This design was run with modified .lib files in place of the original ASAP7 PDK's. Gate delays, capacitances and power were changed (see the excerpt below), so these are not the results of the original ASAP7. The PDK's .lef, .gds and wire RC files are unchanged.

==> src/rtl/pipeline_ctrl_pkg.sv <==
// Shared encodings for the pipeline stall/flush sequencer: FSM states, PC-source
// selections and a counter-width helper.
package pipeline_ctrl_pkg;

  typedef enum logic [1:0] {
    ST_RUN   = 2'd0,
    ST_PUSH  = 2'd1,
    ST_POP   = 2'd2,
    ST_FLUSH = 2'd3
  } seq_state_e;

  localparam logic [1:0] PC_SRC_NEXT   = 2'b00;
  localparam logic [1:0] PC_SRC_STACK  = 2'b01;
  localparam logic [1:0] PC_SRC_VECTOR = 2'b10;

  // A one-step counter still needs a 1-bit register.
  function automatic int cnt_width(input int limit);
    return (limit > 1) ? $clog2(limit) : 1;
  endfunction

endpackage

==> src/rtl/seq_step_counter.sv <==
// Wrap counter 0..LIMIT-1 with synchronous clear and enable; last_o flags the final step
// so the sequencer can leave its state exactly when the counter wraps back to 0.
module seq_step_counter
  import pipeline_ctrl_pkg::*;
#(
  parameter  int LIMIT = 2,
  localparam int W     = cnt_width(LIMIT)
) (
  input  logic         clk,
  input  logic         rst,
  input  logic         clr_i,
  input  logic         en_i,
  output logic [W-1:0] count_o,
  output logic         last_o
);

  logic [W-1:0] count_q, count_d;

  assign last_o  = (count_q == W'(LIMIT - 1));
  assign count_o = count_q;

  always_comb begin
    count_d = count_q;
    if (en_i) count_d = last_o ? '0 : count_q + W'(1);
  end

  // NOTE: state registers use non-blocking assignment so every flop samples pre-edge values.
  always_ff @(posedge clk) begin
    if (rst || clr_i) count_q <= '0;
    else              count_q <= count_d;
  end

endmodule

==> src/rtl/pipeline_sequence_controller.sv <==
// Central stall/flush sequencer: load-use stalls, CALL/interrupt PC push, RET/RTI PC pop
// through the narrow data memory, and the flush window after every PC redirect.
module pipeline_sequence_controller
  import pipeline_ctrl_pkg::*;
#(
  parameter int PC_WIDTH    = 32,
  parameter int MEM_WORD    = 16,
  parameter int FLUSH_DEPTH = 2
) (
  input  logic       clk,
  input  logic       rst,
  input  logic       hazard_load,
  input  logic       mem_call,
  input  logic       mem_ret,
  input  logic       mem_rti,
  input  logic       int_req,
  output logic       freeze_pc,
  output logic       freeze_ifid,
  output logic       bubble_idex,
  output logic       flush_ifid,
  output logic       flush_idex,
  output logic [1:0] pc_src,
  output logic       stack_active,
  output logic       stack_pop,
  output logic       stack_word,
  output logic       restore_flags,
  output logic       int_ack
);

  localparam int NWORDS = PC_WIDTH / MEM_WORD;
  localparam int WCW    = cnt_width(NWORDS);
  localparam int FCW    = cnt_width(FLUSH_DEPTH);

  seq_state_e     state_q, state_d;
  logic           is_int_q, is_int_d;
  logic           is_rti_q, is_rti_d;
  logic           int_pending_q, int_pending_d;
  logic           accept;
  logic           in_stack, in_flush;
  logic [WCW-1:0] wcnt;
  logic [FCW-1:0] fcnt;
  logic           w_last, f_last;

  assign in_stack = (state_q == ST_PUSH) || (state_q == ST_POP);
  assign in_flush = (state_q == ST_FLUSH);

  seq_step_counter #(.LIMIT(NWORDS)) u_wcnt (
    .clk(clk), .rst(rst), .clr_i(!in_stack), .en_i(in_stack),
    .count_o(wcnt), .last_o(w_last)
  );

  seq_step_counter #(.LIMIT(FLUSH_DEPTH)) u_fcnt (
    .clk(clk), .rst(rst), .clr_i(!in_flush), .en_i(in_flush),
    .count_o(fcnt), .last_o(f_last)
  );

  always_comb begin
    // NOTE: every always_comb output gets a default first so no path can infer a latch.
    state_d       = state_q;
    is_int_d      = is_int_q;
    is_rti_d      = is_rti_q;
    accept        = 1'b0;
    freeze_pc     = 1'b0;
    freeze_ifid   = 1'b0;
    bubble_idex   = 1'b0;
    flush_ifid    = 1'b0;
    flush_idex    = 1'b0;
    pc_src        = PC_SRC_NEXT;
    stack_active  = 1'b0;
    stack_pop     = 1'b0;
    stack_word    = 1'b0;
    restore_flags = 1'b0;
    int_ack       = 1'b0;

    // Outputs are gated during reset so a sequence caught mid-flight drives nothing.
    if (!rst) begin
      unique case (state_q)
        ST_RUN: begin
          if (mem_ret || mem_call || int_pending_q || hazard_load) begin
            freeze_pc   = 1'b1;
            freeze_ifid = 1'b1;
            bubble_idex = 1'b1;
          end
          if (mem_ret) begin
            state_d  = ST_POP;
            is_rti_d = mem_rti;
          end else if (mem_call) begin
            state_d  = ST_PUSH;
            is_int_d = 1'b0;
          end else if (int_pending_q) begin
            state_d  = ST_PUSH;
            is_int_d = 1'b1;
            int_ack  = 1'b1;
            accept   = 1'b1;
          end
        end
        ST_PUSH: begin
          stack_active = 1'b1;
          stack_word   = wcnt[0];
          freeze_pc    = 1'b1;
          freeze_ifid  = 1'b1;
          bubble_idex  = 1'b1;
          if (w_last) begin
            if (is_int_q) begin
              freeze_pc = 1'b0;
              pc_src    = PC_SRC_VECTOR;
              state_d   = ST_FLUSH;
            end else begin
              state_d   = ST_RUN;
            end
          end
        end
        ST_POP: begin
          stack_active = 1'b1;
          stack_pop    = 1'b1;
          stack_word   = wcnt[0];
          freeze_ifid  = 1'b1;
          bubble_idex  = 1'b1;
          freeze_pc    = !w_last;
          if (w_last) begin
            pc_src        = PC_SRC_STACK;
            restore_flags = is_rti_q;
            state_d       = ST_FLUSH;
          end
        end
        ST_FLUSH: begin
          flush_ifid = 1'b1;
          flush_idex = 1'b1;
          if (f_last) state_d = ST_RUN;
        end
        default: state_d = ST_RUN;
      endcase
    end

    int_pending_d = accept ? 1'b0 : (int_pending_q | int_req);
  end

  always_ff @(posedge clk) begin
    if (rst) begin
      state_q       <= ST_RUN;
      is_int_q      <= 1'b0;
      is_rti_q      <= 1'b0;
      int_pending_q <= 1'b0;
    end else begin
      state_q       <= state_d;
      is_int_q      <= is_int_d;
      is_rti_q      <= is_rti_d;
      int_pending_q <= int_pending_d;
    end
  end

  a_call_ret_exclusive: assert property (@(posedge clk) disable iff (rst)
    !(mem_call && mem_ret));
  a_call_ret_only_in_run: assert property (@(posedge clk) disable iff (rst)
    (state_q != ST_RUN) |-> !(mem_call || mem_ret));
  a_wcnt_in_range: assert property (@(posedge clk) disable iff (rst)
    wcnt <= WCW'(NWORDS - 1));
  a_fcnt_in_range: assert property (@(posedge clk) disable iff (rst)
    fcnt <= FCW'(FLUSH_DEPTH - 1));

endmodule
==> config.mk <==
export PLATFORM = asap7
export DESIGN_NAME = pipeline_sequence_controller
export DESIGN_NICKNAME = d
export VERILOG_FILES = /design/src/rtl/pipeline_ctrl_pkg.sv /design/src/rtl/seq_step_counter.sv /design/src/rtl/pipeline_sequence_controller.sv
export SDC_FILE = /design/constraint.sdc
export NUM_CORES = 1
export LEC_CHECK = 0
export ABC_CLOCK_PERIOD_IN_PS = 160
export BUFFER_PORTS_ARGS = -buffer_cell BUFx2_ASAP7_75t_R
export CAP_MARGIN = 10
export CORE_UTILIZATION = 40
export CORNER = TC
export DETAILED_ROUTE_END_ITERATION = 8
export HOLD_SLACK_MARGIN = 15.0
export PLACE_DENSITY = 0.69
export SKIP_CTS_REPAIR_TIMING = 1
export SYNTH_ARGS = -nofsm -noshare
export SYNTH_HDL_FRONTEND = slang
export SYNTH_SLANG_ARGS = --single-unit
export TC_NLDM_LIB_FILES = /design/modified/asap7sc7p5t_AO_RVT_TT_nldm_211120.lib /design/modified/asap7sc7p5t_INVBUF_RVT_TT_nldm_220122.lib /design/modified/asap7sc7p5t_OA_RVT_TT_nldm_211120.lib /design/modified/asap7sc7p5t_SIMPLE_RVT_TT_nldm_211120.lib /design/modified/asap7sc7p5t_SEQ_RVT_TT_nldm_220123.lib
==> constraint.sdc <==
# times in ps, capacitances in fF
create_clock -name clk -period 160 [get_ports clk]
set_clock_uncertainty 10 [all_clocks]
set_input_delay 8 -clock clk [delete_from_list [all_inputs] [get_ports clk]]
set_output_delay 8 -clock clk [all_outputs]
set_load 3 [all_outputs]
==> asap7_excerpts/config.mk <==
# Some lines of asap7/config.mk
# The design's config.mk overrides what is set with ?=.
export DONT_USE_CELLS          = *x1p*_ASAP7* *xp*_ASAP7*
export DONT_USE_CELLS          += SDF* ICG*
export MIN_ROUTING_LAYER       ?= M2
export MIN_CLK_ROUTING_LAYER   ?= M4
export MAX_ROUTING_LAYER       ?= M7
==> asap7_excerpts/tech.lef <==
# Some lines of asap7/lef/asap7_tech_1x_201209.lef
LAYER M1
  TYPE ROUTING ;
  DIRECTION VERTICAL ;
  PITCH 0.036 ;
  WIDTH 0.018 ;
END M1
LAYER M2
  TYPE ROUTING ;
  DIRECTION HORIZONTAL ;
  WIDTH 0.018 ;
  PITCH 0.045 0.036 ;
END M2
LAYER M3
  TYPE ROUTING ;
  DIRECTION VERTICAL ;
  PITCH 0.036 ;
  WIDTH 0.018 ;
END M3
LAYER M4
  TYPE ROUTING ;
  DIRECTION HORIZONTAL ;
  PITCH 0.048 ;
  WIDTH 0.024 ;
END M4
LAYER M5
  TYPE ROUTING ;
  DIRECTION VERTICAL ;
  PITCH 0.048 ;
  WIDTH 0.024 ;
END M5
LAYER M6
  TYPE ROUTING ;
  DIRECTION HORIZONTAL ;
  PITCH 0.064 ;
  WIDTH 0.032 ;
END M6
LAYER M7
  TYPE ROUTING ;
  DIRECTION VERTICAL ;
  PITCH 0.064 ;
  WIDTH 0.032 ;
  TYPE ROUTING ;
  DIRECTION VERTICAL ;
END M7
# Some lines of asap7/lef/asap7sc7p5t_28_R_1x_220121a.lef
SITE asap7sc7p5t
  CLASS CORE ;
  SIZE 0.054 BY 0.270 ;
END asap7sc7p5t
==> asap7_excerpts/setRC.tcl <==
# Some lines of asap7/setRC.tcl
# kohm/um and fF/um, for estimates until the routed wires are extracted.
set_layer_rc -layer M2 -resistance 4.62311E-02 -capacitance 1.84542E-01
set_layer_rc -layer M3 -resistance 3.63251E-02 -capacitance 1.53955E-01
set_layer_rc -layer M4 -resistance 2.03083E-02 -capacitance 1.89434E-01
set_layer_rc -layer M5 -resistance 1.93005E-02 -capacitance 1.71593E-01
set_layer_rc -layer M6 -resistance 1.18619E-02 -capacitance 1.76146E-01
set_layer_rc -layer M7 -resistance 1.25311E-02 -capacitance 1.47030E-01
set_wire_rc -signal -resistance 3.23151E-02 -capacitance 1.73323E-01
set_wire_rc -clock -resistance 5.13971E-02 -capacitance 1.44549E-01
==> asap7_excerpts/modified/cells.lib <==
/* modified .lib: these are not the original PDK's values */
/* Excerpt of the modified library that the flow read. Cells: for some kinds of gate, the type with
   the most instances after synthesis (run 1). Some cells of the worst setup path after synthesis
   (run 1) are included. Some of that path's arcs have their delay table, with only the index points
   near the path's slews and loads. Of an arc's conditions, only those that set its delay on the
   path are kept. The other tables are samples, cut to their first index points. Units and nominal
   conditions, the same in each file, are given once. Other cells, attributes and tables are
   omitted. */
/* /design/modified/asap7sc7p5t_AO_RVT_TT_nldm_211120.lib (modified) */
library (asap7sc7p5t_AO_RVT_TT_nldm_211120) {
  delay_model : table_lookup;
  capacitive_load_unit (1,ff);
  leakage_power_unit : "1pW";
  time_unit : "1ps";
  voltage_unit : "1V";
  nom_voltage : 0.7;
  lu_table_template (delay_template_7x7_x1) {
    variable_1 : input_net_transition;
    variable_2 : total_output_net_capacitance;
  }
  cell (AO221x1_ASAP7_75t_R) {
    area : 0.1458;
    leakage_power () {
      value : 148.57;
    }
    pin (Y) {
      direction : output;
      function : "(A1 * A2) + (B1 * B2) + (C)";
      timing () {
        related_pin : "A1";
        timing_sense : positive_unate;
        timing_type : combinational;
        cell_rise (delay_template_7x7_x1) {
          index_1 ("5, 10, 20");
          index_2 ("0.72, 1.44");
          values ( \
            "16.2612, 18.6779", \
            "17.1762, 19.5907", \
            "19.2484, 21.6685" \
          );
        }
      }
    }
    pin (A1) {
      direction : input;
      capacitance : 0.618202;
    }
    pin (A2) {
      direction : input;
      capacitance : 0.573264;
    }
    pin (B1) {
      direction : input;
      capacitance : 0.678365;
    }
    pin (B2) {
      direction : input;
      capacitance : 0.63529;
    }
    pin (C) {
      direction : input;
      capacitance : 0.630972;
    }
  }
}
/* /design/modified/asap7sc7p5t_INVBUF_RVT_TT_nldm_220122.lib (modified) */
library (asap7sc7p5t_INVBUF_RVT_TT_nldm_211120) {
  lu_table_template (delay_template_7x7_x1) {
    variable_1 : input_net_transition;
    variable_2 : total_output_net_capacitance;
  }
  power_lut_template (power_template_7x7_x1) {
    variable_1 : input_transition_time;
    variable_2 : total_output_net_capacitance;
  }
  cell (BUFx2_ASAP7_75t_R) {
    area : 0.0729;
    pin (Y) {
      direction : output;
      function : "A";
      timing () {
        related_pin : "A";
        timing_sense : positive_unate;
        timing_type : combinational;
        cell_fall (delay_template_7x7_x1) {
          index_1 ("5, 10");
          index_2 ("2.88, 5.76");
          values ( \
            "15.4927, 19.282", \
            "16.7218, 20.5114" \
          );
        }
      }
    }
    pin (A) {
      direction : input;
      capacitance : 0.625106;
    }
  }
  cell (BUFx6f_ASAP7_75t_R) {
    area : 0.1458;
    leakage_power () {
      value : 470.663;
    }
    pin (Y) {
      direction : output;
      function : "A";
    }
    pin (A) {
      direction : input;
      capacitance : 1.40736;
    }
  }
  cell (INVx1_ASAP7_75t_R) {
    area : 0.04374;
    leakage_power () {
      value : 62.4137;
    }
    pin (Y) {
      direction : output;
      function : "!A";
      timing () {
        related_pin : "A";
        timing_sense : negative_unate;
        timing_type : combinational;
        cell_rise (delay_template_7x7_x1) {
          index_1 ("5, 10");
          index_2 ("0.72, 1.44, 2.88");
          values ( \
            "4.42058, 6.2984, 9.96832", \
            "5.56759, 7.43418, 11.0803" \
          );
        }
      }
      internal_power () {
        related_pin : "A";
        rise_power (power_template_7x7_x1) {
          index_1 ("5, 10");
          index_2 ("0.72, 1.44, 2.88");
          values ( \
            "0.0936135, 0.0960629, 0.0977176", \
            "0.0895025, 0.0918133, 0.0925209" \
          );
        }
      }
    }
    pin (A) {
      direction : input;
      capacitance : 0.805906;
    }
  }
}
/* /design/modified/asap7sc7p5t_OA_RVT_TT_nldm_211120.lib (modified) */
library (asap7sc7p5t_OA_RVT_TT_nldm_211120) {
  lu_table_template (delay_template_7x7_x1) {
    variable_1 : input_net_transition;
    variable_2 : total_output_net_capacitance;
  }
  power_lut_template (power_template_7x7_x1) {
    variable_1 : input_transition_time;
    variable_2 : total_output_net_capacitance;
  }
  cell (OA211x2_ASAP7_75t_R) {
    area : 0.11664;
    leakage_power () {
      value : 179.044;
    }
    pin (Y) {
      direction : output;
      function : "(A1 * B * C) + (A2 * B * C)";
      timing () {
        related_pin : "B";
        timing_sense : positive_unate;
        timing_type : combinational;
        when : "(A1 * A2 * C)";
        cell_fall (delay_template_7x7_x1) {
          index_1 ("5, 10, 20");
          index_2 ("1.44, 2.88");
          values ( \
            "18.2468, 20.3315", \
            "19.1544, 21.2566", \
            "20.8706, 22.9627" \
          );
        }
      }
      internal_power () {
        related_pin : "C";
        when : "(!A1 * A2 * B)";
        rise_power (power_template_7x7_x1) {
          index_1 ("5, 10");
          index_2 ("1.44, 2.88");
          values ( \
            "0.151434, 0.156409", \
            "0.149848, 0.154934" \
          );
        }
      }
    }
    pin (A1) {
      direction : input;
      capacitance : 0.522258;
    }
    pin (A2) {
      direction : input;
      capacitance : 0.553092;
    }
    pin (B) {
      direction : input;
      capacitance : 0.421379;
    }
    pin (C) {
      direction : input;
      capacitance : 0.432766;
    }
  }
}
/* /design/modified/asap7sc7p5t_SIMPLE_RVT_TT_nldm_211120.lib (modified) */
library (asap7sc7p5t_SIMPLE_RVT_TT_nldm_211120) {
  lu_table_template (delay_template_7x7_x1) {
    variable_1 : input_net_transition;
    variable_2 : total_output_net_capacitance;
  }
  cell (AND3x1_ASAP7_75t_R) {
    area : 0.08748;
    leakage_power () {
      value : 81.6156;
    }
    pin (Y) {
      direction : output;
      function : "(A * B * C)";
      timing () {
        related_pin : "A";
        timing_sense : positive_unate;
        timing_type : combinational;
        cell_rise (delay_template_7x7_x1) {
          index_1 ("5, 10, 20");
          index_2 ("0.72, 1.44");
          values ( \
            "17.9606, 21.0622", \
            "19.0232, 22.1635", \
            "21.3734, 24.4235" \
          );
        }
      }
    }
    pin (A) {
      direction : input;
      capacitance : 0.607448;
    }
    pin (B) {
      direction : input;
      capacitance : 0.569605;
    }
    pin (C) {
      direction : input;
      capacitance : 0.568859;
    }
  }
  cell (NAND2x2_ASAP7_75t_R) {
    area : 0.1458;
    leakage_power () {
      value : 182.471;
    }
    pin (Y) {
      direction : output;
      function : "(!A) + (!B)";
      timing () {
        related_pin : "B";
        timing_sense : negative_unate;
        timing_type : combinational;
        cell_fall (delay_template_7x7_x1) {
          index_1 ("40, 80");
          index_2 ("2.88, 5.76, 11.52");
          values ( \
            "12.6291, 17.2701, 24.3665", \
            "15.9568, 22.2968, 32.0589" \
          );
        }
      }
    }
    pin (A) {
      direction : input;
      capacitance : 2.74853;
    }
    pin (B) {
      direction : input;
      capacitance : 2.91651;
    }
  }
  cell (NOR2x1_ASAP7_75t_R) {
    area : 0.08748;
    leakage_power () {
      value : 103.399;
    }
    pin (Y) {
      direction : output;
      function : "(!A * !B)";
      timing () {
        related_pin : "A";
        timing_sense : negative_unate;
        timing_type : combinational;
        cell_rise (delay_template_7x7_x1) {
          index_1 ("5, 10");
          index_2 ("0.72, 1.44, 2.88");
          values ( \
            "5.88756, 7.66735, 11.1736", \
            "6.84139, 8.63524, 12.1597" \
          );
        }
      }
    }
    pin (A) {
      direction : input;
      capacitance : 1.01137;
    }
    pin (B) {
      direction : input;
      capacitance : 1.02735;
    }
  }
  cell (OR5x1_ASAP7_75t_R) {
    area : 0.11664;
    leakage_power () {
      value : 93.723;
    }
    pin (Y) {
      direction : output;
      function : "(A) + (B) + (C) + (D) + (E)";
      timing () {
        related_pin : "E";
        timing_sense : positive_unate;
        timing_type : combinational;
        cell_fall (delay_template_7x7_x1) {
          index_1 ("10, 20");
          index_2 ("0.72, 1.44, 2.88");
          values ( \
            "27.9181, 30.6306, 35.0021", \
            "29.0489, 31.7645, 36.1325" \
          );
        }
      }
    }
    pin (A) {
      direction : input;
      capacitance : 0.671659;
    }
    pin (B) {
      direction : input;
      capacitance : 0.610567;
    }
    pin (C) {
      direction : input;
      capacitance : 0.608408;
    }
    pin (D) {
      direction : input;
      capacitance : 0.609227;
    }
    pin (E) {
      direction : input;
      capacitance : 0.657727;
    }
  }
  cell (XOR2x2_ASAP7_75t_R) {
    area : 0.16038;
    leakage_power () {
      value : 189.043;
    }
    pin (Y) {
      direction : output;
      function : "(A * !B) + (!A * B)";
      timing () {
        related_pin : "A";
        timing_sense : positive_unate;
        timing_type : combinational;
        when : "!B";
        cell_rise (delay_template_7x7_x1) {
          index_1 ("5, 10, 20");
          index_2 ("1.44, 2.88, 5.76");
          values ( \
            "17.246, 20.1708, 25.1835", \
            "18.1491, 21.072, 26.0846", \
            "19.8237, 22.7329, 27.7281" \
          );
        }
      }
    }
    pin (A) {
      direction : input;
      capacitance : 1.01292;
    }
    pin (B) {
      direction : input;
      capacitance : 1.06923;
    }
  }
}
/* /design/modified/asap7sc7p5t_SEQ_RVT_TT_nldm_220123.lib (modified) */
library (asap7sc7p5t_SEQ_RVT_TT_nldm_220123) {
  lu_table_template (delay_template_7x7) {
    variable_1 : input_net_transition;
    variable_2 : total_output_net_capacitance;
  }
  power_lut_template (passive_power_template_7x1) {
    variable_1 : input_transition_time;
  }
  cell (DFFHQNx1_ASAP7_75t_R) {
    area : 0.2916;
    leakage_power () {
      value : 167.708;
    }
    pin (QN) {
      direction : output;
      function : "IQN";
      timing () {
        related_pin : "CLK";
        timing_sense : non_unate;
        timing_type : rising_edge;
        cell_rise (delay_template_7x7) {
          index_1 ("5, 10, 20");
          index_2 ("2.88, 5.76, 11.52");
          values ( \
            "51.3376, 62.7821, 83.108", \
            "52.8279, 64.2709, 84.5968", \
            "55.6305, 67.0744, 87.4001" \
          );
        }
      }
    }
    pin (CLK) {
      direction : input;
      capacitance : 0.574431;
      internal_power () {
        when : "(!D * !QN)";
        fall_power (passive_power_template_7x1) {
          index_1 ("5, 10");
          values ( \
            "0.413163, 0.410692" \
          );
        }
      }
    }
    pin (D) {
      direction : input;
      capacitance : 0.676175;
    }
    ff (IQN,IQNN) {
      clocked_on : "CLK";
      next_state : "!D";
    }
  }
}
# results with the modified .lib
; After elaboration in Yosys (flattened, before gate mapping)
; Index checks and enable logic that the tools add are counted.
; W data, S select, Z words.
[word_totals]
regBits = 7
inputBits = 7
wordCells = 73
[classes]
add_sub_neg = 2
eq_ne = 7
muxes = 40
bitwise_logic = 2
reduce_logical = 16
[ops]
columns = op, count
row1 = $mux W1, 26
row2 = $mux W2, 10
row3 = $pmux W2 S4, 1
row4 = $logic_or A1 B1 Y1, 6
row5 = $ne A2 B1 Y1 const B, 3
row6 = $eq A2 B2 Y1 const B, 2
row7 = $ne A4 B4 Y1 const B, 1
row8 = $pmux W2 S2, 1
row9 = $reduce_and A4 Y1, 1
row10 = $reduce_or A2 Y1, 2
row11 = $logic_not A1 Y1, 3
row12 = $pmux W1 S3, 1
row13 = $reduce_and A3 Y1, 1
row14 = $add A1 B1 Y1 const B, 2
row15 = $eq A2 B1 Y1 const B, 1
row16 = $logic_not A2 Y1, 1
row17 = $pmux W1 S2, 1
row18 = $reduce_and A2 Y1, 1
row19 = $reduce_bool A2 Y1, 1
row20 = $not A1 Y1, 1
row21 = $or A1 B1 Y1, 1

; Depth between registers and ports, before layout
; Gate-level depths: netlist (run 1).
[depth]
word_depth = 6
mapped_depth = 5
ltp_nobuf = 4

; By module
; A second synthesis (run 1) with hierarchy kept.
[hier_totals]
hier_cells = 69
area_unflattened_um2 = 8.340
[by_module_without_submodules]
columns = module, n_inst, cells_per_inst, area_each_um2, seq_area_each_um2
row1 = pipeline_sequence_controller, 1, 59, 6.590, 1.458
row2 = seq_step_counter, 2, 5, 0.875, 0.292

; Least setup slack after synthesis (run 1)
; Ideal clock, no wire load.
[synth_path]
path_kind = reg-to-output
start = register state_q[0]
end = output port freeze_ifid
arrival_time_ps = 153.0
setup_slack_ps = -11.0
stages_incl_launch_ff = 6
n_path_buf = 2
cell_sequence = DFFHQNx1 NAND2x2 OR5x1 OA211x2 BUFx6f BUFx2
[synth_between]
elab_chain_len = 4
elab_cells_between_ends = 6
classes_between = eq/ne (2) / mux (2) / reduce/logical (2)
[synth_lines]
columns = element, line
row1 = start: declaration, pipeline_sequence_controller.sv:34  ; seq_state_e state_q, state_d;
row2 = start signal: assignment, pipeline_sequence_controller.sv:145  ; state_q <= state_d;
row3 = $eq A2 B1 Y1 / $eq A2 B2 Y1 (equally long branches), n/a
row4 = $reduce_or A2 Y1 (no source line), n/a
row5 = $pmux W1 S2 *, n/a
row6 = $mux W1 *, n/a
row7 = end: declaration, pipeline_sequence_controller.sv:18  ; output logic freeze_ifid,
; Mark *: on every way between the ends. The rest lies on a longest branch, timed or not.

; Final worst setup path (run 1)
[layout_path]
start = register state_q[1]
end = output port freeze_pc
[layout_between]
elab_chain_len = 3
elab_cells_between_ends = 5
classes_between = eq/ne (2) / mux (2) / reduce/logical (1)
[layout_lines]
columns = element, line
row1 = $eq A2 B2 Y1 (tied with other cells), pipeline_sequence_controller.sv:77  ; unique case (state_q)
row2 = $pmux W1 S3 *, pipeline_sequence_controller.sv:77
row3 = $mux W1 *, pipeline_sequence_controller.sv:76  ; if (!rst) begin
row4 = end: declaration, pipeline_sequence_controller.sv:17  ; output logic freeze_pc,
; Marks and branches as above.

; Use of the excerpt's cells after synthesis (run 1)
[synth_cell_usage]
columns = cell, count, total_area_um2
row1 = INVx1, 11, 0.481
row2 = DFFHQNx1, 7, 2.041
row3 = OA211x2, 5, 0.583
row4 = AND3x1, 5, 0.437
row5 = OR5x1, 4, 0.467
row6 = NOR2x1, 4, 0.350
row7 = BUFx6f, 2, 0.292
row8 = BUFx2, 2, 0.146
row9 = XOR2x2, 1, 0.160
row10 = AO221x1, 1, 0.146
row11 = NAND2x2, 1, 0.146
row12 = other types (7), 16, 1.575
row13 = total, 59, 6.823

; Cell delays on the worst setup path before layout (run 1)
; Ideal clock, no wire load.
[synth_launch]
path_kind = reg-to-output
launch_clock_arrival_ps = 0.0
[synth_arcs]
columns = cell, pins, edge_in_out, in_slew_ps, fanout, load_fF, cell_delay_ps
row1 = DFFHQNx1, CLK -> QN, rise -> rise, 0.0, 4, 5.95, 62.0
row2 = NAND2x2, B -> Y, rise -> fall, 53.6, 5, 3.80, 15.4
row3 = OR5x1, E -> Y, fall -> fall, 18.5, 1, 0.41, 27.7
row4 = OA211x2, B -> Y, fall -> fall, 8.3, 1, 1.41, 18.8
row5 = BUFx6f, A -> Y, fall -> fall, 8.0, 3, 4.23, 13.0
row6 = BUFx2, A -> Y, fall -> fall, 6.8, 1, 3.00, 16.1
[synth_capture]
arrival_time_ps = 153.0
required_ps = 142.0
setup_slack_ps = -11.0

# results with the modified .lib
==> summary.txt, run 1 <==
Outcome
  – Status: finished, violations left
  – Violated checks: negative setup slack

Power
  – Leakage: 11.2 nW
  – Power, Total: 0.000349 W
  – Pwr dens: 31,900 mW/mm^2
  – Peak supply drop: 9.81 mV

Hold path
  – Worst min path class: in2reg
  – Hold path cells: 5

GRT
  – First-pass GRT wire length: 240 um
  – Total gr overflow: 0
  – Vias in the first global route: 582
  – Gr usage total: 0.0539
  – Largest net degree at the start of global routing: 9

Drt
  – Post-route DRC violation count: 0
  – Wire length per cell: 1.26 um
  – WL final: 159 um
  – Vias per cell: 5.37
  – DR pass1 iterations: 2
  – Antenna Nets Post-Route: 0
  – Vias after detailed routing: 677
  – First DRT Iteration DRCs: 16

Floorplanning
  – Die area: 37.6 sq um
  – Die Span Y: 6.13 um
  – Cell Rows: 15
  – Core region area: 16.6 sq um
  – Ports: 19
  – Initial Util: 0.411
  – Width of the die: 6.13 um

Finish
  – Most frequent cells in the layout: 24 x BUFx2, 14 x BUFx3, 10 x INVx1, 6 x DFFHQNx1, 5 x OA211x2
  – Commonest non-fill, non-tap cell in the layout: BUFx2
  – Non-Filler Instances: 126
  – Layout area overhead: 60.5%
  – Fillers: 105
  – Share of layout cells above drive strength 1: 0.646
  – Ant diodes: 0
  – Nets: 104

Critical path
  – Reg2Reg Depth: 5
  – Critical Path RT: 142 ps
  – CP Max Fanout: 4
  – CP Capture Type: output pin
  – Startpoint Class: flip-flop
  – WS Path Type: reg2out
  – Arr. time, crit path: 172 ps
  – R2R Setup Slk: 2 ps

Clock network
  – Clk sinks: 7
  – Root Buffer: BUFx2
  – Worst-Skew Late Latency: 27 ps
  – CTS HTree Levels: 1
  – Max Root-Sink Buffers: 2
  – CTS tree: done
  – Cts bufs inserted: 3
  – CTS clk-pin slew, worst paths: 13 ps

Timing
  – Worst-Margin Slew: 51.7 ps
  – Crit path time final: 190 ps
  – Setup_tns: -225 ps
  – Headroom to the max-slew limit: 0.839
  – RSZ-0062 raised after global routing: yes
  – Final setup violation count: 12
  – Fin worst setup slack: -30.2 ps
  – Period utilization: 1.19
  – Fin. Hold Viols: 0
  – FMAX: 5260 MHz
  – Slew Viols, Final: 0
  – Fin Hold WS: 13.5 ps

Yosys
  – Cells after Synth: 59
  – Mapped Area: 6.82 sq um
  – Distinct cell type count of the synthesized netlist: 18
  – Ys Warns: 1
  – Post-Syn Area per Cell: 0.116 sq um
  – Sequential share of the synthesized area: 0.299
  – FF+latch count, synth: 7
  – Net count after synthesis: 66

Placed design
  – IO Port Bufs: 18
  – Pre-CTS setup slack: 1.13 ps
  – Placed insts: 108
  – HPWL Detailed: 114 um
  – Placer Congestion: 0.476

Run
  – Max-cap viol count: 0
-- final timing paths --
check / to / from
setup / recovery: freeze_pc / state_q[1]
hold / removal: is_int_q / mem_ret
setup reg to reg: state_q[1] / state_q[1]
hold reg to reg: u_fcnt.count_o / u_fcnt.count_o
-- where the power goes --
group	switching [W]	total [W]	internal (W)
clock network	0.0000232	0.0000415	0.0000183
registers	0.0000217	0.0000781	0.0000565
logic	0.000117	0.000229	0.000112
-- flip-flops by register name, summed over array words and instances, names as in the netlist --
| signal | cells |
|---|---|
| int_pending_q | 1 |
| is_int_q | 1 |
| is_rti_q | 1 |
| state_q | 2 |
| u_fcnt.count_o | 1 |
| u_wcnt.count_o | 1 |
-- Yosys cell counts --
cell type / instances / area, sq um
INVx1: 11 / 0.481
DFFHQNx1: 7 / 2.04
AND3x1: 5 / 0.437
OA211x2: 5 / 0.583
AND2x2: 4 / 0.350
NOR2x1: 4 / 0.350
OA21x2: 4 / 0.408
OR5x1: 4 / 0.467
OR3x1: 3 / 0.262
BUFx2: 2 / 0.146
BUFx6f: 2 / 0.292
OAI21x1: 2 / 0.233
AND4x2: 1 / 0.117
AO221x1: 1 / 0.146
BUFx3: 1 / 0.0875
NAND2x2: 1 / 0.146
OR4x2: 1 / 0.117
XOR2x2: 1 / 0.160
-- area by class of cell --
class / count / area (sq um) / share of cell area
clock buffer: 4 / 0.292 / 0.0266
inverter: 11 / 0.510 / 0.0466
multi-input combinational: 36 / 3.95 / 0.361
sequential: 7 / 2.06 / 0.188
tap: 30 / 0.875 / 0.0799
timing repair buffer: 38 / 3.27 / 0.298
-- critical path, cell delays in order, from the launching register on --
cell,delay [ps]
DFFHQNx1,52
BUFx6f,17
NAND2x2,6
OR5x1,25
OA211x2,21
OA21x2,10
BUFx6f,12
-- cell families (layout without fill, tap and decap cells) --
logic type | after synthesis | in the layout | share of synthesized area
AND/OR/NAND/NOR | 23 | 23 | 0.329
AO/OA/AOI/OAI | 12 | 12 | 0.201
buffers and inverters | 16 | 53 | 0.147
XOR/XNOR | 1 | 1 | 0.0235
flip-flops | 7 | 7 | 0.299
-- per-layer routing --
metal  vias up  part of all wire  wire (um)  global-route usage
M7           -                 0          0                   0
M6           0                 0          0                   0
M5           0             0.031          5              0.0279
M4          13              0.14         23              0.0355
M3          49              0.44         70              0.0863
M2         338              0.37         59               0.120
M1         277                 -          -                   -
-- per-stage QoR --
stage	area, sq um	utilization
final	10.9	0.659
after global routing	10.9	0.659
after CTS	9.37	0.564
after detailed placement	9.08	0.546
after global placement	9.08	0.546
after floorplan	6.91	-
No activity file was read; power rests on OpenSTA's default activity.
==> run 2, diff against run 1 <==
==> constraint.sdc (replaced) <==
# times in ps, capacitances in fF
create_clock -name clk -period 160 [get_ports clk]
set_clock_uncertainty 10 [all_clocks]
set_input_delay 48 -clock clk [delete_from_list [all_inputs] [get_ports clk]]
set_output_delay 48 -clock clk [all_outputs]
set_load 3 [all_outputs]
# results with the modified .lib
==> run 2 against run 1 <==
Against the previous run: the flow still finishes with violations (negative setup slack); die area unchanged; combinational power about the same; worst hold slack improved by 11 ps; critical endpoint unchanged; global-route usage decreased by 0.12 points; fmax decreased by 17%; sequential cell count unchanged; sequential power decreased by 2%; final cell count decreased by 5.6%; non-clock buffer count decreased by 7; utilization decreased by 2.9 points; routed wire length decreased by 12%; critical path type unchanged; largest power group unchanged; first-iteration DRC count decreased by 38%.
==> summary.txt, run 2 (synthesis gave the netlist of run 1 again) <==
Drt
  – WL final: 140 um (-12%)
  – M3 routed WL: 65 um (-7.1%)
  – First DRT Iteration DRCs: 10 (-6)
  – Post-route DRC violation count: 0 (unchanged)
  – Vias per cell: 5.29 (-1.5%)
  – DR pass1 iterations: 2 (unchanged)
  – Wl on M2: 53 um (-10%)
  – Wire length per cell: 1.18 um (-6.8%)
  – Vias after detailed routing: 630 (-6.9%)
  – Antenna Nets Post-Route: 0 (unchanged)
  – WL M4: 14 um (-39%)

Critical path
  – Critical-path cell list: BUFx6f, NAND2x2, OR5x1, OA211x2, OA21x2, BUFx6f
  – CP max stage delay: 51 ps (-2 ps)
  – CP Capture Type: output pin
  – Arr. time, crit path: 170 ps (-2 ps)
  – Critical Path RT: 102 ps (-40 ps)
  – Startpoint Class: flip-flop
  – WS Path Type: reg2out
  – Reg2Reg Launch Point: state_q[0]
  – Worst path slowest cell: DFFHQNx1
  – Most prevalent standard cell on the critical path: BUFx6f
  – CP Max Fanout: 7 (+3)
  – Critical Path Start: state_q[1]

Outcome
  – Status: finished, violations left
  – Violated checks: negative setup slack

Clock network
  – CTS tree: done
  – Cts bufs inserted: 3 (unchanged)
  – Max Root-Sink Buffers: 2 (unchanged)
  – Clk sinks: 7 (unchanged)
  – CTS clk-pin slew, worst paths: 13 ps (about the same)
  – Root Buffer: BUFx2
  – Worst-Skew Late Latency: 28 ps (about the same)
  – CTS HTree Levels: 1 (unchanged)

Run
  – Max-cap viol count: 0 (unchanged)

Finish
  – Ant diodes: 0 (unchanged)
  – FF+latch area: 2.06 sq um (unchanged)
  – Most frequent cells in the layout: 18 x BUFx2, 14 x BUFx3, 6 x INVx2, 6 x DFFHQNx1
  – Reg with most FFs: state_q
  – Nets: 97 (-6.7%)
  – Area of the multi-input gates: 4.02 sq um (+1.8%)
  – Fillers: 103 (-1.9%)
  – Layout area overhead: 53.4%
  – Final core area utilization: 0.630 (-0.0289)
  – Share of layout cells above drive strength 1: 0.697 (+0.0508)
  – Largest register FFs: 2 (unchanged)
  – Commonest non-fill, non-tap cell in the layout: BUFx2

GRT
  – Total gr overflow: 0 (unchanged)
  – Gr usage total: 0.0527 (-0.00121)
  – Vias in the first global route: 622 (+6.9%)
  – Largest net degree at the start of global routing: 9 (unchanged)
  – First-pass GRT wire length: 246 um (+2.5%)

Timing
  – Headroom to the max-slew limit: 0.853 (+0.0144)
  – Fin. Hold Viols: 0 (unchanged)
  – Final setup violation count: 14 (+2)
  – Slew Viols, Final: 0 (unchanged)
  – Period utilization: 1.43 (+0.239)
  – RSZ-0062 raised after global routing: yes
  – Fin worst setup slack: -68.4 ps (-38.2 ps)
  – FMAX: 4380 MHz (-17%)
  – Worst-Margin Slew: 47.1 ps (-4.60 ps)
  – Crit path time final: 228 ps (+38.2 ps)

Power
  – Power, Total: 0.000344 W (-1.5%)
  – Clk pwr share: 0.121 (+0.002)
  – Sw Pwr: 0.000162 W (-0.19%)
  – Peak supply drop: 9.50 mV (-3.2%)
  – Pwr dens: 32,800 mW/mm^2 (+3.1%)
  – Pint: 0.000182 W (-2.6%)
  – Logic pwr share: 0.657 (about the same)
  – Sequential share of power: 0.222 (-0.002)
  – Leakage: 10.6 nW (-4.9%)
  – Switching Share: 0.471 (+0.00609)

Placed design
  – Pre-CTS setup slack: -39.1 ps (-40.2 ps)
  – HPWL Detailed: 113 um (-0.70%)
  – Placer Congestion: 0.467 (-1.9%)
  – IO Port Bufs: 18 (unchanged)

Floorplanning
  – Core region area: 16.6 sq um (unchanged)
  – Cell Rows: 15 (unchanged)
  – Width of the die: 6.13 um (unchanged)
  – Die area: 37.6 sq um (unchanged)
  – Initial Util: 0.411 (unchanged)
  – Die Span Y: 6.13 um (unchanged)
  – Ports: 19 (unchanged)

Hold path
  – Worst min path class: in2reg
  – Hold Startpoint: int_req
## run 2: final cells by class
class | instances | area share
multi-input cells | 36 | 0.384
repair buffers | 31 | 0.253
flip-flops and latches | 7 | 0.196
well taps | 30 | 0.0836
inverters | 11 | 0.0543
clock buffers | 4 | 0.0279
## run 2: routing by layer
layer,share of wire,up-vias,track usage
M4,0.10,10,0.0307
M2,0.38,318,0.102
M5,0.043,0,0.0267
M6,0,0,0
M3,0.46,39,0.101
M1,-,263,-
M7,0,-,0
## run 2: power by group through the flow
stage          combinational, W  sequential [W]   clock, W
5_1_grt                0.000237       0.0000775  0.0000445
6_report               0.000226       0.0000762  0.0000417
2_1_floorplan          0.000167       0.0000793          0
4_1_cts                0.000221       0.0000755  0.0000427
3_5_place_dp           0.000220       0.0000766          0
3_3_place_gp           0.000220       0.0000762          0
## run 2: path summary, 6_finish.rpt
kind                    end  slack [ps]  depth (start not counted)
min           int_pending_q          25                          2
max               freeze_pc         -68                          6
min reg2reg  u_fcnt.count_o          36                          1
max reg2reg      state_q[1]          -6                          4
## run 2: critical path, delay by kind of cell (launching register included)
kind	cells	cell delay, ps
and+or+nand+nor	2	31
DFF	1	51
AOI/OAI and AO/OA	2	30
buffers and inverters	2	30
## run 2: through the flow
step           setup TNS (ps)  area [sq um]  instances  hold WS [ps]
6_report                 -767          10.5        119          25.0
5_1_grt                  -825          10.5        119          23.5
4_1_cts                  -776          10.3        119          24.3
3_5_place_dp             -392          10.0        115          36.8
3_3_place_gp             -381          10.0        115          36.1
2_1_floorplan            -247          7.32         59          34.5
==> run 3, diff against run 2 <==
--- a/config.mk
+++ b/config.mk
@@ -5,6 +5,7 @@
 export SDC_FILE = /design/constraint.sdc
 export NUM_CORES = 1
 export LEC_CHECK = 0
+export ABC_AREA = 1
 export ABC_CLOCK_PERIOD_IN_PS = 160
 export BUFFER_PORTS_ARGS = -buffer_cell BUFx2_ASAP7_75t_R
 export CAP_MARGIN = 10
@@ -12,7 +13,8 @@
 export CORNER = TC
 export DETAILED_ROUTE_END_ITERATION = 8
 export HOLD_SLACK_MARGIN = 15.0
-export PLACE_DENSITY = 0.69
+export PLACE_DENSITY = 0.68
+export REMOVE_ABC_BUFFERS = 1
 export SKIP_CTS_REPAIR_TIMING = 1
 export SYNTH_ARGS = -nofsm -noshare
 export SYNTH_HDL_FRONTEND = slang
# results with the modified .lib
==> run 3 against run 2 <==
Against the previous run: combinational power is 40% higher; the run still ends with negative setup slack unresolved; clock-buffer cell count stayed put; utilization is 4.2 points higher; critical endpoint is now bubble_idex.
==> summary.txt, run 3 <==
Outcome
  – Status: finished, violations left
  – Violated checks: negative setup slack

Clock network
  – Root Buffer: BUFx2
  – CTS tree: done
  – Cts bufs inserted: 3 (unchanged)
  – Max Root-Sink Buffers: 2 (unchanged)
  – Worst-Skew Late Latency: 27 ps (about the same)
  – CTS clk-pin slew, worst paths: 13 ps (about the same)
  – Clk sinks: 7 (unchanged)
  – CTS HTree Levels: 1 (unchanged)

Critical path
  – CP Capture Type: output pin
  – WS Path Type: reg2out
  – Arr. time, crit path: 162 ps (-9 ps)
  – Startpoint Class: flip-flop
  – Reg2Reg Depth: 8 (+4)
  – Critical Path RT: 102 ps (about the same)
  – CP Max Fanout: 6 (-1)

Run
  – Max-cap viol count: 0 (unchanged)

Drt
  – DR pass1 iterations: 2 (unchanged)
  – Antenna Nets Post-Route: 0 (unchanged)
  – Wl on M2: 65 um (+23%)
  – M3 routed WL: 73 um (+12%)
  – WL M4: 9 um (-36%)
  – Vias after detailed routing: 678 (+7.6%)
  – Post-route DRC violation count: 0 (unchanged)
  – First DRT Iteration DRCs: 2 (-8)
  – Vias per cell: 4.68 (-12%)
  – WL final: 156 um (+11%)
  – Wire length per cell: 1.08 um (-8.6%)
  – Top routing layer in use: M5

Yosys
  – Synthesized-area fraction occupied by and/or/nand/nor cells: 0.365 (+0.0359)
  – Compound-cell area share of the yosys netlist: 0.231 (+0.0299)
  – Post-Syn Area per Cell: 0.113 sq um (-2.1%)
  – FF+latch count, synth: 7 (unchanged)
  – Post-synth ARST share: 0 (unchanged)
  – Ys Warns: 1 (unchanged)
  – Synth top area share: 0.250 (-0.0487)
  – Sequential share of the synthesized area: 0.250 (-0.0487)
  – Area leader, netlist: DFFHQNx1
  – Ys flop type: DFFHQNx1
  – Distinct cell type count of the synthesized netlist: 22 (+4)
  – Adder-Cell Fraction of Synth Area: 0 (unchanged)
  – Mapped Area: 8.15 sq um (+19%)
  – Most frequent cells after synthesis: 13 x INVx1, 13 x NOR2x1, 7 x DFFHQNx1, 7 x OAI21x1, 6 x OA21x2
  – Cells after Synth: 72 (+22%)
  – Main combinational cell family by area after synthesis: simple AND/OR/NAND/NOR gates
  – Synth area leaders: DFFHQNx1 25%, NOR2x1 14%, OAI21x1 10%
  – XOR/XNOR share of the synthesized area: 0.0215 (-0.00204)

Timing
  – Slew Viols, Final: 0 (unchanged)
  – Final setup violation count: 12 (-2)
  – Crit path time final: 220 ps (-8.78 ps)
  – FMAX: 4550 MHz (+4.0%)
  – Fin. Hold Viols: 0 (unchanged)
  – Period utilization: 1.37 (-0.0549)
  – Fin Hold WS: 25.9 ps (+0.933 ps)
  – RSZ-0062 raised after global routing: yes
  – Fin worst setup slack: -59.7 ps (+8.78 ps)
  – Headroom to the max-slew limit: 0.893 (+0.0398)
  – Worst-Margin Slew: 34.3 ps (-12.7 ps)

Finish
  – Layout area overhead: 59.6%
  – Most frequent cells in the layout: 28 x BUFx3, 13 x INVx1, 12 x NOR2x1, 12 x BUFx2
  – Nets: 121 (+25%)
  – Largest register FFs: 2 (unchanged)
  – Non-Filler Instances: 145 (+22%)
  – Ant diodes: 0 (unchanged)
  – Share of layout cells above drive strength 1: 0.566 (-0.130)
  – Commonest non-fill, non-tap cell in the layout: BUFx3
  – Reg with most FFs: state_q

Floorplanning
  – Die area: 42.4 sq um (+13%)
  – Width of the die: 6.51 um (+6.2%)
  – Ports: 19 (unchanged)
  – Initial Util: 0.421 (+0.0104)
  – Cell Rows: 16 (+1)
  – Die Span Y: 6.51 um (+6.2%)
  – Core region area: 19.4 sq um (+16%)

GRT
  – Gr usage total: 0.0495 (-0.00319)
  – Vias in the first global route: 711 (+14%)
  – Largest net degree at the start of global routing: 7 (-2)
  – Total gr overflow: 0 (unchanged)
  – First-pass GRT wire length: 269 um (+9.3%)

Hold path
  – Hold path cells: 2 (unchanged)
  – Worst min path class: in2reg

Power
  – Pwr dens: 32,500 mW/mm^2 (-1.1%)
  – Logic pwr share: 0.751 (+0.094)
  – Switching Share: 0.521 (+0.0503)
  – Pint: 0.000202 W (+11%)
  – Power, Total: 0.000422 W (+23%)
  – Peak supply drop: 10.2 mV (+7.3%)
  – Sw Pwr: 0.000220 W (+36%)
  – Sequential share of power: 0.152 (-0.070)
  – Leakage: 13.9 nW (+31%)
  – Clk pwr share: 0.097 (-0.024)

Placed design
  – IO Port Bufs: 18 (unchanged)
  – Placer Congestion: 0.457 (-2.1%)
  – Placed insts: 137 (+19%)
  – HPWL Detailed: 136 um (+20%)
  – Pre-CTS setup slack: -28.8 ps (+10.2 ps)
[run 3: kinds of logic (layout without fill, tap and decap cells)]
group	after synthesis	count (layout)
buffers and inverters	19	60
xor gates and xnor gates	1	1
and+or+nand+nor	28	28
AOI/OAI and AO/OA	17	17
DFF	7	7
[run 3: power by group through the flow]
| stage | Clock, W | Combinational, W | Sequential [W] |
|---|---|---|---|
| after floorplan | 0 | 0.000185 | 0.0000810 |
| after global placement | 0 | 0.000286 | 0.0000648 |
| after detailed placement | 0 | 0.000288 | 0.0000651 |
| after CTS | 0.0000416 | 0.000289 | 0.0000640 |
| after global routing | 0.0000435 | 0.000332 | 0.0000650 |
| final | 0.0000410 | 0.000317 | 0.0000642 |
[run 3: per-stage QoR]
step	setup TNS (ps)	cell area, sq um	utilization
global route	-612	13.0	0.672
floorplan	-404	7.79	-
detailed placement	-286	11.8	0.610
finish	-554	13.0	0.672
CTS	-578	12.1	0.625
global placement	-273	11.8	0.610
[run 3: worst max-delay path: stages (launching register included)]
cell,delay [ps]
DFFHQNx1,48
BUFx6f,18
XNOR2x1,23
NOR2x2,13
AO21x2,17
BUFx3,14
[run 3: per-layer routing]
metal | global-route usage | vias up
M7 | 0 | -
M6 | 0 | 0
M2 | 0.109 | 336
M1 | - | 303
M5 | 0.0287 | 0
M3 | 0.0927 | 30
M4 | 0.0130 | 9
[run 3: path summary, 6_finish.rpt]
| path | startpoint | end | slack (ps) |
|---|---|---|---|
| worst max register to register | state_q[1] | state_q[0] | 6 |
| worst max-delay path | state_q[1] | bubble_idex | -60 |
| worst min register to register | u_fcnt.count_o | u_fcnt.count_o | 47 |
| worst min-delay path | mem_rti | is_rti_q | 26 |
[run 3: cell type report]
| cell class | instances | area [sq um] |
|---|---|---|
| Fill cell | 115 | 6.36 |
| Timing Repair Buffer | 41 | 3.76 |
| Inverter | 15 | 0.714 |
| Tap cell | 32 | 0.933 |
| Sequential cell | 7 | 2.04 |
| Multi-Input combinational cell | 46 | 5.26 |
| Clock buffer | 4 | 0.292 |
